==> src/rtl/arf_access_sequencer.sv <==
// ARF access sequencer: turns FETCH/PUSH/POP/SP_INIT commands into ARF FunSel/RSel/OutASel and byte-memory strobes.
// Optional stack over/underflow checking is compiled in with `define ARF_SEQ_BOUNDS_EN.
module arf_access_sequencer #(
  parameter int unsigned STACK_DEPTH = 16,
  parameter int unsigned FETCH_BYTES = 2
) (
  input  logic        clk,
  input  logic        rst,
  input  logic        cmd_valid,
  output logic        cmd_ready,
  input  logic [1:0]  cmd_op,
  input  logic [7:0]  cmd_data,
  output logic        rsp_valid,
  output logic [7:0]  rsp_data,
  output logic        rsp_err,
  output logic [15:0] ir_out,
  output logic [1:0]  arf_funsel,
  output logic [2:0]  arf_rsel,
  output logic [1:0]  arf_outasel,
  output logic [7:0]  arf_i,
  input  logic [7:0]  arf_outa,
  output logic [7:0]  mem_addr,
  output logic        mem_rd,
  output logic        mem_wr,
  output logic [7:0]  mem_wdata,
  input  logic [7:0]  mem_rdata
);

  localparam logic [1:0] FS_CLR  = 2'b00;
  localparam logic [1:0] FS_LOAD = 2'b01;
  localparam logic [1:0] FS_INC  = 2'b10;
  localparam logic [1:0] FS_DEC  = 2'b11;
  localparam logic [1:0] OA_SP   = 2'b01;
  localparam logic [1:0] OA_PC   = 2'b11;
  // RSel bit meaning differs between load/clear and inc/dec
  localparam logic [2:0] RS_LD_SP = 3'b100;
  localparam logic [2:0] RS_ID_PC = 3'b100;
  localparam logic [2:0] RS_ID_SP = 3'b001;
  localparam bit TWO_BYTE = (FETCH_BYTES == 2);

  typedef enum logic [3:0] {
    S_IDLE, S_F1, S_F2, S_F3, S_F4, S_P1, S_P2,
    S_O1, S_O2, S_O3, S_O4, S_SI, S_ERR
  } state_t;

  state_t      state, state_nx;
  logic [7:0]  cmd_q;
  logic [7:0]  lo_q;
  logic [15:0] ir_q;
  logic [7:0]  rdata_q;
  logic        full, empty;
  logic        fetch_done;
  logic [15:0] ir_new;

`ifdef ARF_SEQ_BOUNDS_EN
  localparam int unsigned DW = $clog2(STACK_DEPTH + 1);
  logic [DW-1:0] depth;

  always_ff @(posedge clk) begin
    if (rst) begin
      depth <= '0;
    end else begin
      case (state)
        S_SI:    depth <= '0;
        S_P2:    depth <= depth + DW'(1);
        S_O4:    depth <= depth - DW'(1);
        default: depth <= depth;
      endcase
    end
  end

  assign full    = (depth == DW'(STACK_DEPTH));
  assign empty   = (depth == '0);
  assign rsp_err = (state == S_ERR);
`else
  assign full    = 1'b0;
  assign empty   = 1'b0;
  assign rsp_err = 1'b0;
`endif

  always_ff @(posedge clk) begin
    if (rst) begin
      state <= S_IDLE;
    end else begin
      state <= state_nx;
    end
  end

  always_comb begin
    state_nx    = state;
    cmd_ready   = 1'b0;
    rsp_valid   = 1'b0;
    arf_funsel  = FS_CLR;
    arf_rsel    = 3'b000;
    arf_outasel = 2'b00;
    mem_rd      = 1'b0;
    mem_wr      = 1'b0;
    case (state)
      S_IDLE: begin
        cmd_ready = 1'b1;
        if (cmd_valid) begin
          case (cmd_op)
            2'b00:   state_nx = S_F1;
            2'b01:   state_nx = full  ? S_ERR : S_P1;
            2'b10:   state_nx = empty ? S_ERR : S_O1;
            default: state_nx = S_SI;
          endcase
        end
      end
      S_F1: begin
        arf_outasel = OA_PC;
        arf_funsel  = FS_INC;
        arf_rsel    = RS_ID_PC;
        state_nx    = S_F2;
      end
      S_F2: begin
        mem_rd      = 1'b1;
        arf_outasel = OA_PC;
        if (TWO_BYTE) begin
          arf_funsel = FS_INC;
          arf_rsel   = RS_ID_PC;
        end
        state_nx = S_F3;
      end
      S_F3: begin
        if (TWO_BYTE) begin
          mem_rd   = 1'b1;
          state_nx = S_F4;
        end else begin
          rsp_valid = 1'b1;
          state_nx  = S_IDLE;
        end
      end
      S_F4: begin
        rsp_valid = 1'b1;
        state_nx  = S_IDLE;
      end
      S_P1: begin
        arf_outasel = OA_SP;
        arf_funsel  = FS_DEC;
        arf_rsel    = RS_ID_SP;
        state_nx    = S_P2;
      end
      S_P2: begin
        arf_outasel = OA_SP;
        mem_wr      = 1'b1;
        rsp_valid   = 1'b1;
        state_nx    = S_IDLE;
      end
      S_O1: begin
        arf_outasel = OA_SP;
        arf_funsel  = FS_INC;
        arf_rsel    = RS_ID_SP;
        state_nx    = S_O2;
      end
      // OutA is registered pre-update, so the incremented SP is selected one cycle later
      S_O2: begin
        arf_outasel = OA_SP;
        state_nx    = S_O3;
      end
      S_O3: begin
        mem_rd   = 1'b1;
        state_nx = S_O4;
      end
      S_O4: begin
        rsp_valid = 1'b1;
        state_nx  = S_IDLE;
      end
      S_SI: begin
        arf_funsel = FS_LOAD;
        arf_rsel   = RS_LD_SP;
        rsp_valid  = 1'b1;
        state_nx   = S_IDLE;
      end
      S_ERR: begin
        rsp_valid = 1'b1;
        state_nx  = S_IDLE;
      end
      default: state_nx = S_IDLE;
    endcase
  end

  assign fetch_done = (state == S_F4) || (!TWO_BYTE && (state == S_F3));
  assign ir_new     = TWO_BYTE ? {mem_rdata, lo_q} : {8'h00, mem_rdata};

  always_ff @(posedge clk) begin
    if (rst) begin
      cmd_q   <= '0;
      lo_q    <= '0;
      ir_q    <= '0;
      rdata_q <= '0;
    end else begin
      if (cmd_valid && cmd_ready) cmd_q <= cmd_data;
      if (state == S_F3) lo_q <= mem_rdata;
      if (fetch_done) ir_q <= ir_new;
      if (state == S_O4) rdata_q <= mem_rdata;
    end
  end

  // Results are forwarded in the response cycle and held in registers afterwards
  assign ir_out    = fetch_done ? ir_new : ir_q;
  assign rsp_data  = (state == S_O4) ? mem_rdata : rdata_q;
  assign arf_i     = cmd_q;
  assign mem_addr  = arf_outa;
  assign mem_wdata = cmd_q;

endmodule

==> config.mk <==
export PLATFORM = asap7
export DESIGN_NAME = arf_access_sequencer
export DESIGN_NICKNAME = d
export VERILOG_FILES = /design/src/rtl/arf_access_sequencer.sv
export SDC_FILE = /design/constraint.sdc
export NUM_CORES = 1
export LEC_CHECK = 0
export ABC_CLOCK_PERIOD_IN_PS = 850
export BUFFER_PORTS_ARGS = -buffer_cell BUFx3_ASAP7_75t_R
export CAP_MARGIN = 40
export CORE_MARGIN = 1
export CORE_UTILIZATION = 57
export CORNER = WC
export DETAILED_ROUTE_END_ITERATION = 6
export PLACE_DENSITY = 0.95
export REMOVE_ABC_BUFFERS = 1
export SYNTH_ARGS = -nofsm -noshare
export SYNTH_HDL_FRONTEND = slang
export SYNTH_SLANG_ARGS = --single-unit
==> constraint.sdc <==
# times in ps, capacitances in fF
create_clock -name clk -period 850 [get_ports clk]
set_input_delay 42.5 -clock clk [delete_from_list [all_inputs] [get_ports clk]]
set_output_delay 42.5 -clock clk [all_outputs]
set_load 5 [all_outputs]
Word-level counts from Yosys, hierarchy flattened

Index checks and enable logic that the tools add are counted.

Input bits: 29
Output and inout bits: 60
Logic and storage cells: 42
Flip-flop bits (word level): 44

Reductions and logical operators: 10
Eq/ne operators: 15
Multiplexer cells: 12

Operators by type and width:

| operator             | number |
|---|---|
| $pmux W4 S8          | 1 |
| $eq A4 B4 Y1 const B | 5 |
| $eq A4 B3 Y1 const B | 4 |
| $mux W16             | 1 |
| $pmux W4 S3          | 1 |
| $reduce_or A3 Y1     | 3 |
| $eq A4 B2 Y1 const B | 2 |
| $mux W8              | 1 |
| $pmux W2 S3          | 1 |
| $pmux W3 S2          | 1 |
| $reduce_or A5 Y1     | 1 |
| $eq A4 B1 Y1 const B | 1 |
| $logic_not A4 Y1     | 1 |
| $mux W1              | 4 |
| $mux W4              | 1 |
| $pmux W2 S2          | 1 |
| $reduce_or A2 Y1     | 2 |
| $reduce_or A4 Y1     | 1 |
| $eq A2 B1 Y1 const B | 1 |
| $eq A2 B2 Y1 const B | 1 |
| $logic_not A2 Y1     | 1 |
| $ne A2 B2 Y1 const B | 1 |
| $logic_and A1 B1 Y1  | 1 |

Longest topological paths before layout

Gate-level depths: netlist of run 1.

Word-level depth: 4
Gate-level depth with buffers: 7
Depth with buffers taken out: 4

Least setup slack after synthesis of run 1

No wires, ideal clock.

Path type: register to output
Start point: register state[0]
End point: output ir_out[13]
Arrival: 335.2 ps
Stages on the path, launching flop included: 7
Required time: 807.5 ps
Slack: 472.3 ps
Buffers on the path: 3
Cell sequence: DFFHQNx1 -> BUFx12f -> INVx5 -> OR3x2 -> BUFx12f -> BUFx12f -> OA21x2

Word-level cells in the longest chain between the ends: 2

Ends and longest elaborated chain:

| what                     | line | text |
|---|---|---|
| start: declaration       | 46   | `state_t state, state_nx;` |
| start signal: assignment | 85   | `state <= state_nx;` |
| $eq A4 B3 Y1             | 183  | `assign fetch_done = (state == S_F4) \|\| (!TWO_BYTE && (state == S_F3));` |
| $mux W16                 | --   |  |
| end: declaration         | 16   | `output logic [15:0] ir_out,` |

No other way between the ends.

Worst setup path after layout of run 1

Start point: register state[0]
End point: output ir_out[10]

Same word-level chain as after synthesis.

==> results of run 1 <==
-- layout by cell type, fill, tap and decap left out, drive strengths merged --
master	instances
AOI21	10
DFFHQN	44
XOR2	2
BUF	96
OR3	3
AND2	13
OR4	1
NAND2	30
AND4	1
OA211	34
AOI211	8
OR2	1
OA21	21
TIELO	2
AO21	15
AND3	8
INV	16
NOR2	3
-- layer usage --
metal  GRT usage [%]  vias up  routed length, um
M1                 -      950                  -
M2              16.1     1220                232
M3              14.0      133                270
M4              3.61       58                 65
M5              3.09        8                 36
M6             0.654        0                  3
M7                 0        -                  0
-- where the power goes --
part | total, W | switching (W) | internal [W]
registers | 0.0000850 | 0.0000127 | 0.0000722
logic | 0.000169 | 0.0000923 | 0.0000766
clock network | 0.0000320 | 0.0000168 | 0.0000152
total | 0.000286 | 0.000122 | 0.000164
-- cells by family after synthesis --
| group | after synthesis | share of synthesized area, % |
|---|---|---|
| AOI/OAI and AO/OA | 88 | 27.0 |
| xor gates and xnor gates | 2 | 0.866 |
| buffers and inverters | 83 | 21.7 |
| DFF | 44 | 34.7 |
| other | 1 | 0.118 |
| and+or+nand+nor | 60 | 15.6 |
-- flip-flops by register name, indices dropped and copies added, names as in the netlist --
| register | count |
|---|---|
| ir_q | 16 |
| arf_i | 8 |
| lo_q | 8 |
| rdata_q | 8 |
| state | 4 |
-- stage by stage --
stage	total power (W)	worst slack (ps)	util, %
6_report	0.000286	195	63.8
5_1_grt	0.000296	170	63.8
4_1_cts	0.000288	193	63.8
3_5_place_dp	0.000256	300	60.0
3_3_place_gp	0.000255	310	60.0
2_1_floorplan	0.000209	388	-
-- cell type report --
| type | instances | area (um^2) |
|---|---|---|
| Fill cell | 310 | 22.6 |
| Multi-Input combinational cell | 150 | 16.1 |
| Sequential cell | 44 | 12.8 |
| Timing Repair Buffer | 90 | 7.58 |
| Tap cell | 58 | 1.69 |
| Clock buffer | 6 | 0.802 |
| Inverter | 14 | 0.671 |
| Clock inverter | 2 | 0.190 |
| Tie cell | 2 | 0.0875 |
-- final timing paths --
check,startpoint,end,slack (ps),depth (start not counted)
setup / recovery,state[0],ir_out[10],195,6
hold reg to reg,ir_q[5],ir_q[5],88,1
setup reg to reg,state[0],ir_q[10],334,5
hold / removal,rst,ir_q[2],20,4
-- critical path, delay by kind of cell (launching register included) --
kind | cells | cell delay, ps
buf+inv | 3 | 174
compound gates | 1 | 37
simple gates | 2 | 150
flops | 1 | 161
==> flow_summary_export.csv, run 1 <==
group,metric,value,unit
timing,rsz0062_at_grt,"no",
logic_synthesis,synthesis.area,37.0,um^2
clock_network,path_clk_slew,67,ps
setup_path,cpPeakStageDelay,161,ps
clock_network,cts.htree.levels,2,
clock_network,clock_sinks,44,
floorplanning,dieArea,101,um^2
setup_path,crit_arrival,612,ps
setup_path,required,808,ps
setup_path,critPathKind,"flip-flop to output port",
logic_synthesis,ys_ff_latch,44,
placed_design,port_buffers,70,
floorplanning,die_h,10.1,um
drt,first_iter_violations,64,
cells_and_area,final_net_count,336,
setup_path,crit_chain,"INVx5 > OR3x2 > BUFx2 > NAND2x2 > OA21x2 > BUFx3",
cells_and_area,design_area,39.9,um^2
clock_network,hold_buffers,19,
logic_synthesis,ys_seq_area_share,34.7,%
global_routing,grt_max_degree,33,
timing,post-route-period-util,77.0,%
drt,viasPerCell,6.47,
logic_synthesis,syn_inst,278,
placed_design,place_inst,339,
cells_and_area,drive_gt1_share,58.4,%
logic_synthesis,synth.most_common_cell,"DFFHQNx1",
drt,routedWlPerCell,1.66,um
timing,hold_violations,0,
drt,wl,607,um
timing,drv_slew,0,
cells_and_area,diodes,0,
cells_and_area,fin_cells,366,
floorplanning,ios,89,
logic_synthesis,yosys-top-cells-count,"DFFHQNx1, BUFx2, OA211x2",
timing,setup_viol,0,
placed_design,place_area,37.6,um^2
drt,drcViolationCount,0,
global_routing,grt_first_pass_wirelength,990,um
clock_network,cts_resized,0,
drt,via_count,2369,
placed_design,dp.final_hpwl,425,um
timing,max_clock_freq,1530,MHz
placed_design,routabilityCongestion,0.530,
clock_network,cts-root-buf,"BUFx2",
clock_network,insertion_delay,83,ps
worst_hold_path,hp-class,"input pin to flip-flop",
timing,worst_pin_slew,276,ps
logic_synthesis,synth_top_cell_by_area,"DFFHQNx1",
logic_synthesis,synth_cell_type_count,27,
clock_network,post-cts-setup-buffers,0,
clock_network,cts_buffer_depth,2,
power_and_ir_drop,power_density,7170,nW/um^2
clock_network,cts_made_buffers,5,
drt,dr.pass1.iters,3,
power_and_ir_drop,max-vdd-ir-drop,2100,uV
logic_synthesis,ys_top_cells_by_area,"DFFHQNx1, OA211x2, BUFx2",
floorplanning,start_util,59.2,%
floorplanning,fp.coreArea,62.6,um^2
global_routing,grt-ovfl-total,0,
setup_path,cp_slowest_cell,"DFFHQNx1",
logic_synthesis,synthArstFlopShare,0,%
logic_synthesis,synth_warnings,1,
logic_synthesis,yosys.area.top_type_share,34.7,%
job,drv_cap,0,
logic_synthesis,ys.flop_type,"DFFHQNx1",
global_routing,track_usage,7.56,%
global_routing,grt_pass1_vias,2261,
timing,relSlewSlack,13.9,%
power_and_ir_drop,cellLeakagePower,586,nW
setup_path,endpoint_kind,"output port",
timing,timing.final.crit_period,655,ps
timing,hold_ws,19.8,ps
timing,setup_tns,0,ps
cells_and_area,synthToLayoutAreaGrowth,7.92,%
floorplanning,die_w,10.1,um
logic_synthesis,avgSynthCellArea,0.133,um^2
floorplanning,rows,29,
drt,ant_nets,0,
outcome,status,"completed",
setup_path,cp_max_fo,24,
setup_path,critPathLaunchType,"flip-flop",
clock_network,tritoncts,"done",
timing,fin_skew,7.99,ps
No activity file was read; power rests on OpenSTA's default activity.
==> run 2: changes to the inputs <==
--- a/config.mk
+++ b/config.mk
@@ -5,14 +5,14 @@
 export SDC_FILE = /design/constraint.sdc
 export NUM_CORES = 1
 export LEC_CHECK = 0
-export ABC_CLOCK_PERIOD_IN_PS = 850
+export ABC_CLOCK_PERIOD_IN_PS = 590
 export BUFFER_PORTS_ARGS = -buffer_cell BUFx3_ASAP7_75t_R
 export CAP_MARGIN = 40
 export CORE_MARGIN = 1
-export CORE_UTILIZATION = 57
+export CORE_UTILIZATION = 48
 export CORNER = WC
 export DETAILED_ROUTE_END_ITERATION = 6
-export PLACE_DENSITY = 0.95
+export PLACE_DENSITY = 0.87
 export REMOVE_ABC_BUFFERS = 1
 export SYNTH_ARGS = -nofsm -noshare
 export SYNTH_HDL_FRONTEND = slang
==> constraint.sdc (replaced) <==
# times in ps, capacitances in fF
create_clock -name clk -period 590 [get_ports clk]
set_input_delay 29.5 -clock clk [delete_from_list [all_inputs] [get_ports clk]]
set_output_delay 29.5 -clock clk [all_outputs]
set_load 5 [all_outputs]
==> run 2 against run 1 <==
Worst setup slack got worse by 160 ps. Via count increased by 0.55%. Global-route usage decreased by 0.75 points. Critical path type unchanged. Critical endpoint is now ir_out[15]. Cell area decreased by 0.55%. Total power increased by 40%. Non-clock buffer count decreased by 1. Die area increased by 15%. Cell count increased by 1.4%. First-iteration DRC count increased by 14%. Hold slack got worse by 9.9 ps. Critical path depth unchanged. Wire length increased by 2.5%.
==> flow_summary_export.csv, run 2 (synthesis results as in run 1) <==
group,metric,value,unit
job,drv_cap,0,
timing,drv_slew,0,
clock_network,insertion_delay,80,ps
floorplanning,fp.coreArea,75.6,um^2
clock_network,post-cts-setup-buffers,0,
clock_network,cts_resized,0,
cells_and_area,final-seq-area,12.8,um^2
clock_network,cts.htree.levels,2,
clock_network,tritoncts,"done",
drt,drcViolationCount,0,
floorplanning,ios,89,
timing,timing.final.crit_period,559,ps
floorplanning,start_util,49.0,%
timing,hold_violations,0,
outcome,status,"completed",
drt,routedWlPerCell,1.68,um
power_and_ir_drop,power_density,10100,nW/um^2
global_routing,grt_pass1_vias,2363,
floorplanning,dieArea,116,um^2
floorplanning,die_h,10.8,um
cells_and_area,multi_input_area,16.1,um^2
timing,rsz0062_at_grt,"no",
timing,post-route-period-util,94.8,%
setup_path,rrSetupSlack,119,ps
clock_network,clock_sinks,44,
setup_path,critPathKind,"flip-flop to output port",
placed_design,dp.final_hpwl,432,um
clock_network,cts_made_buffers,5,
cells_and_area,design_area,39.7,um^2
drt,ant_nets,0,
placed_design,port_buffers,70,
cells_and_area,fillers,368,
cells_and_area,diodes,0,
drt,wl,622,um
cells_and_area,final_common_cell,"BUFx3",
placed_design,place_inst,345,
timing,relSlewSlack,19.9,%
drt,via_count,2382,
cells_and_area,final_cell_mix,"BUFx3, DFFHQNx1, OA211x2, BUFx2, NAND2x1",
placed_design,routabilityCongestion,0.543,
global_routing,track_usage,6.80,%
floorplanning,die_w,10.8,um
worst_hold_path,hp-class,"input pin to flip-flop",
timing,setup_viol,0,
timing,worst_pin_slew,256,ps
clock_network,path_clk_slew,58,ps
cells_and_area,final_net_count,335,
power_and_ir_drop,max-vdd-ir-drop,2690,uV
timing,max_clock_freq,1790,MHz
drt,viasPerCell,6.42,
drt,dr.pass1.iters,4,
global_routing,grt_max_degree,41,
clock_network,cts-root-buf,"BUFx2",
timing,fin_skew,6.99,ps
power_and_ir_drop,cellLeakagePower,577,nW
cells_and_area,fin_cells,371,
global_routing,grt-ovfl-total,0,
timing,setup_tns,0,ps
setup_path,cp_max_fo,40,
setup_path,endpoint_kind,"output port",
global_routing,grt_first_pass_wirelength,1030,um
placed_design,place_area,37.8,um^2
cells_and_area,largest_register_ffs,16,
clock_network,cts_buffer_depth,2,
setup_path,required,561,ps
drt,first_iter_violations,73,
cells_and_area,synthToLayoutAreaGrowth,7.32,%
floorplanning,rows,32,
cells_and_area,largest_register,"ir_q",
setup_path,critPathLaunchType,"flip-flop",
cells_and_area,drive_gt1_share,58.3,%
setup_path,crit_arrival,530,ps
[run 2: changes by cell type in the layout (fill, tap and decap cells not counted), sizes merged]
cell / before / now
INV: 16 / 14
BUF: 96 / 97
[run 2: timing repair]
item | in CTS | in global routing
endpoints found under the hold margin | 40 | 0
hold buffers | 18 | 0
endpoints found under the setup margin | 0 | 0
[run 2: worst max-delay path, cell delays in order, from the launching register on]
cell      delay [ps]
DFFHQNx1         158
INVx5             34
OR3x2             57
BUFx5             73
NAND2x1           40
OA21x2            39
BUFx3             36
[run 2: where the power goes]
group / switching [W] / internal (W) / leakage (nW) / total (W)
clock: 0.0000212 / 0.0000117 / 8.49 / 0.0000330
combinational: 0.000133 / 0.000111 / 453 / 0.000245
sequential: 0.0000183 / 0.000104 / 116 / 0.000122
[run 2: routing by layer]
| metal | track usage [%] | wire, um | vias up |
|---|---|---|---|
| M1 | - | - | 948 |
| M2 | 14.2 | 230 | 1238 |
| M3 | 13.1 | 285 | 131 |
| M4 | 2.85 | 59 | 57 |
| M5 | 2.93 | 43 | 8 |
| M6 | 0.573 | 3 | 0 |
| M7 | 0 | 0 | - |
[run 2: path summary, 6_finish.rpt]
check	from	cells after the start	endpoint
worst max-delay path	state[0]	6	ir_out[15]
worst min-delay path	rst	4	state[2]
worst max register to register	state[2]	4	lo_q[4]
worst min register to register	ir_q[5]	1	ir_q[5]
[run 2: metrics by stage]
stage                     total power [W]  utilization, %  setup slack [ps]  hold WS [ps]
after floorplan                  0.000301               -               141          22.5
after global placement           0.000367            50.0               142          59.2
after CTS                        0.000402            52.6              33.1          6.90
final                            0.000400            52.6              30.9          9.97
after global routing             0.000414            52.6              5.22          5.74
after detailed placement         0.000370            50.0               134          59.2
[run 2: cell type report]
cell class,count,share of cell area (%)
clock buffer,8,1.58
inverter,14,1.69
multi-input combinational,150,40.5
sequential,44,32.3
tap,64,4.70
tie,2,0.220
timing repair buffer,89,19.0
==> run 3: changes to the inputs <==
--- a/config.mk
+++ b/config.mk
@@ -8,11 +8,10 @@
 export ABC_CLOCK_PERIOD_IN_PS = 590
 export BUFFER_PORTS_ARGS = -buffer_cell BUFx3_ASAP7_75t_R
 export CAP_MARGIN = 40
-export CORE_MARGIN = 1
-export CORE_UTILIZATION = 48
+export CORE_UTILIZATION = 45
 export CORNER = WC
 export DETAILED_ROUTE_END_ITERATION = 6
-export PLACE_DENSITY = 0.87
+export PLACE_DENSITY = 0.83
 export REMOVE_ABC_BUFFERS = 1
 export SYNTH_ARGS = -nofsm -noshare
 export SYNTH_HDL_FRONTEND = slang
==> run 3 against run 2 <==
Combinational power up 2%. Highest routed layer unchanged. Largest power group unchanged. Global-route usage fell by 0.24 points. Critical path depth shrank 1. Largest cell class unchanged. First-iteration DRC count down 23%. Clock power is 45% higher. Maximum frequency is 1.7% higher. Sequential share of layout area down 0.55 points.
==> flow_summary_export.csv, run 3 (synthesis results as in run 1) <==
group,metric,value,unit
outcome,status,"completed",
clock_network,post-cts-setup-buffers,0,
drt,ant_nets,0,
cells_and_area,final_common_cell,"BUFx3",
floorplanning,ios,89,
clock_network,cts_made_buffers,5,
placed_design,place_inst,350,
clock_network,hold_buffers,18,
placed_design,routabilityCongestion,0.545,
timing,setup_viol,0,
cells_and_area,largest_register_ffs,16,
clock_network,cts_resized,0,
clock_network,insertion_delay,83,ps
global_routing,grt_pass1_vias,2341,
setup_path,cp_slowest_cell,"DFFHQNx1",
worst_hold_path,holdCritStartpoint,"rst",
job,drv_cap,0,
cells_and_area,largest_register,"ir_q",
setup_path,r2r_cells,4,
setup_path,cp_max_fo,24,
cells_and_area,diodes,0,
cells_and_area,multi_input_area,16.1,um^2
global_routing,grt_max_degree,33,
timing,setup_ws,40.3,ps
drt,wl,642,um
cells_and_area,fillers,403,
clock_network,path_clk_slew,58,ps
drt,dr.pass1.iters,4,
clock_network,cts-root-buf,"BUFx2",
cells_and_area,final_net_count,338,
floorplanning,rows,33,
timing,hold_ws,6.64,ps
power_and_ir_drop,max-vdd-ir-drop,2940,uV
global_routing,track_usage,6.56,%
worst_hold_path,whs_path_depth,4,
floorplanning,dieArea,123,um^2
timing,max_clock_freq,1820,MHz
drt,drcViolationCount,0,
setup_path,r2r-start,"state[2]",
setup_path,critPathLaunchType,"flip-flop",
global_routing,grt_first_pass_wirelength,1060,um
placed_design,port_buffers,70,
drt,viasPerCell,6.38,
floorplanning,die_h,11.1,um
global_routing,grt-ovfl-total,0,
power_and_ir_drop,cellLeakagePower,592,nW
clock_network,cts_buffer_depth,2,
floorplanning,die_w,11.1,um
setup_path,rrSetupSlack,128,ps
timing,hold_violations,0,
setup_path,endpoint_kind,"output port",
placed_design,dp_worst_setup_slack,140,ps
setup_path,r2r-end,"lo_q[0]",
drt,routedWlPerCell,1.71,um
placed_design,dp.final_hpwl,458,um
timing,drv_slew,0,
drt,first_iter_violations,56,
clock_network,tritoncts,"done",
timing,relSlewSlack,15.1,%
setup_path,crit_arrival,520,ps
cells_and_area,final-seq-area,12.8,um^2
timing,worst_pin_slew,272,ps
worst_hold_path,worst_hold_path.endpoint,"state[1]",
power_and_ir_drop,power_density,10300,nW/um^2
drt,via_count,2391,
setup_path,required,561,ps
setup_path,crit_chain,"OR3x2 > BUFx6f > NAND2x2 > OA21x2 > BUFx3",
cells_and_area,drive_gt1_share,58.6,%
floorplanning,fp.coreArea,80.4,um^2
timing,fin_skew,8.78,ps
timing,setup_tns,0,ps
timing,timing.final.crit_period,550,ps
timing,post-route-period-util,93.2,%
setup_path,cpPeakStageDelay,146,ps
cells_and_area,final_cell_mix,"BUFx3, DFFHQNx1, OA211x2, BUFx2, NAND2x1",
cells_and_area,fin_cells,375,
clock_network,cts.htree.levels,2,
clock_network,clock_sinks,44,
timing,rsz0062_at_grt,"no",
floorplanning,start_util,46.1,%
power_and_ir_drop,power,0.000417,W
worst_hold_path,hp-class,"input pin to flip-flop",
cells_and_area,synthToLayoutAreaGrowth,9.18,%
setup_path,critPathKind,"flip-flop to output port",
run 3: changes by cell type in the layout (fill, tap and decap cells not counted), sizes merged:
| cell | previous run | this run |
|---|---|---|
| BUF | 97 | 99 |
run 3: power by group:
part	leakage (nW)	switching (W)	internal, W
Sequential	116	0.0000137	0.000104
Clock	18.9	0.0000222	0.0000257
Combinational	458	0.000139	0.000111
Total	592	0.000175	0.000241
run 3: worst max path at each step:
stage | from | to
after global routing | state[2] | ir_out[13]
after global placement | state[2] | lo_q[7]
final | state[2] | ir_out[13]
after CTS | state[2] | ir_out[10]
after detailed placement | state[2] | lo_q[0]
after floorplan | state[0] | ir_out[15]
run 3: critical path: cells and delay by family (launching register included):
kind	cells	cell delay, ps
and+or+nand+nor	2	147
DFF	1	146
buffers and inverters	2	104
AOI/OAI and AO/OA	1	34
run 3: cell type report:
type	count	share of cell area, %
inverter	14	1.66
clock buffer	7	2.49
tie	2	0.216
sequential	44	31.7
timing repair buffer	92	19.3
tap	66	4.76
multi-input combinational	150	39.8
run 3: per-layer routing:
layer	GRT usage, %	routed length (um)	share of wire, %	vias up
M7	0	0	0	-
M6	0.522	3	0.47	0
M5	2.90	41	6.4	8
M4	2.63	50	7.8	65
M3	12.5	302	47	129
M2	13.8	244	38	1236
M1	-	-	-	953
run 3: per-stage QoR:
step           util [%]  cell area, um^2
2_1_floorplan         -             29.7
3_3_place_gp       47.4             38.1
3_5_place_dp       47.4             38.1
4_1_cts            50.3             40.4
5_1_grt            50.3             40.4
6_report           50.3             40.4
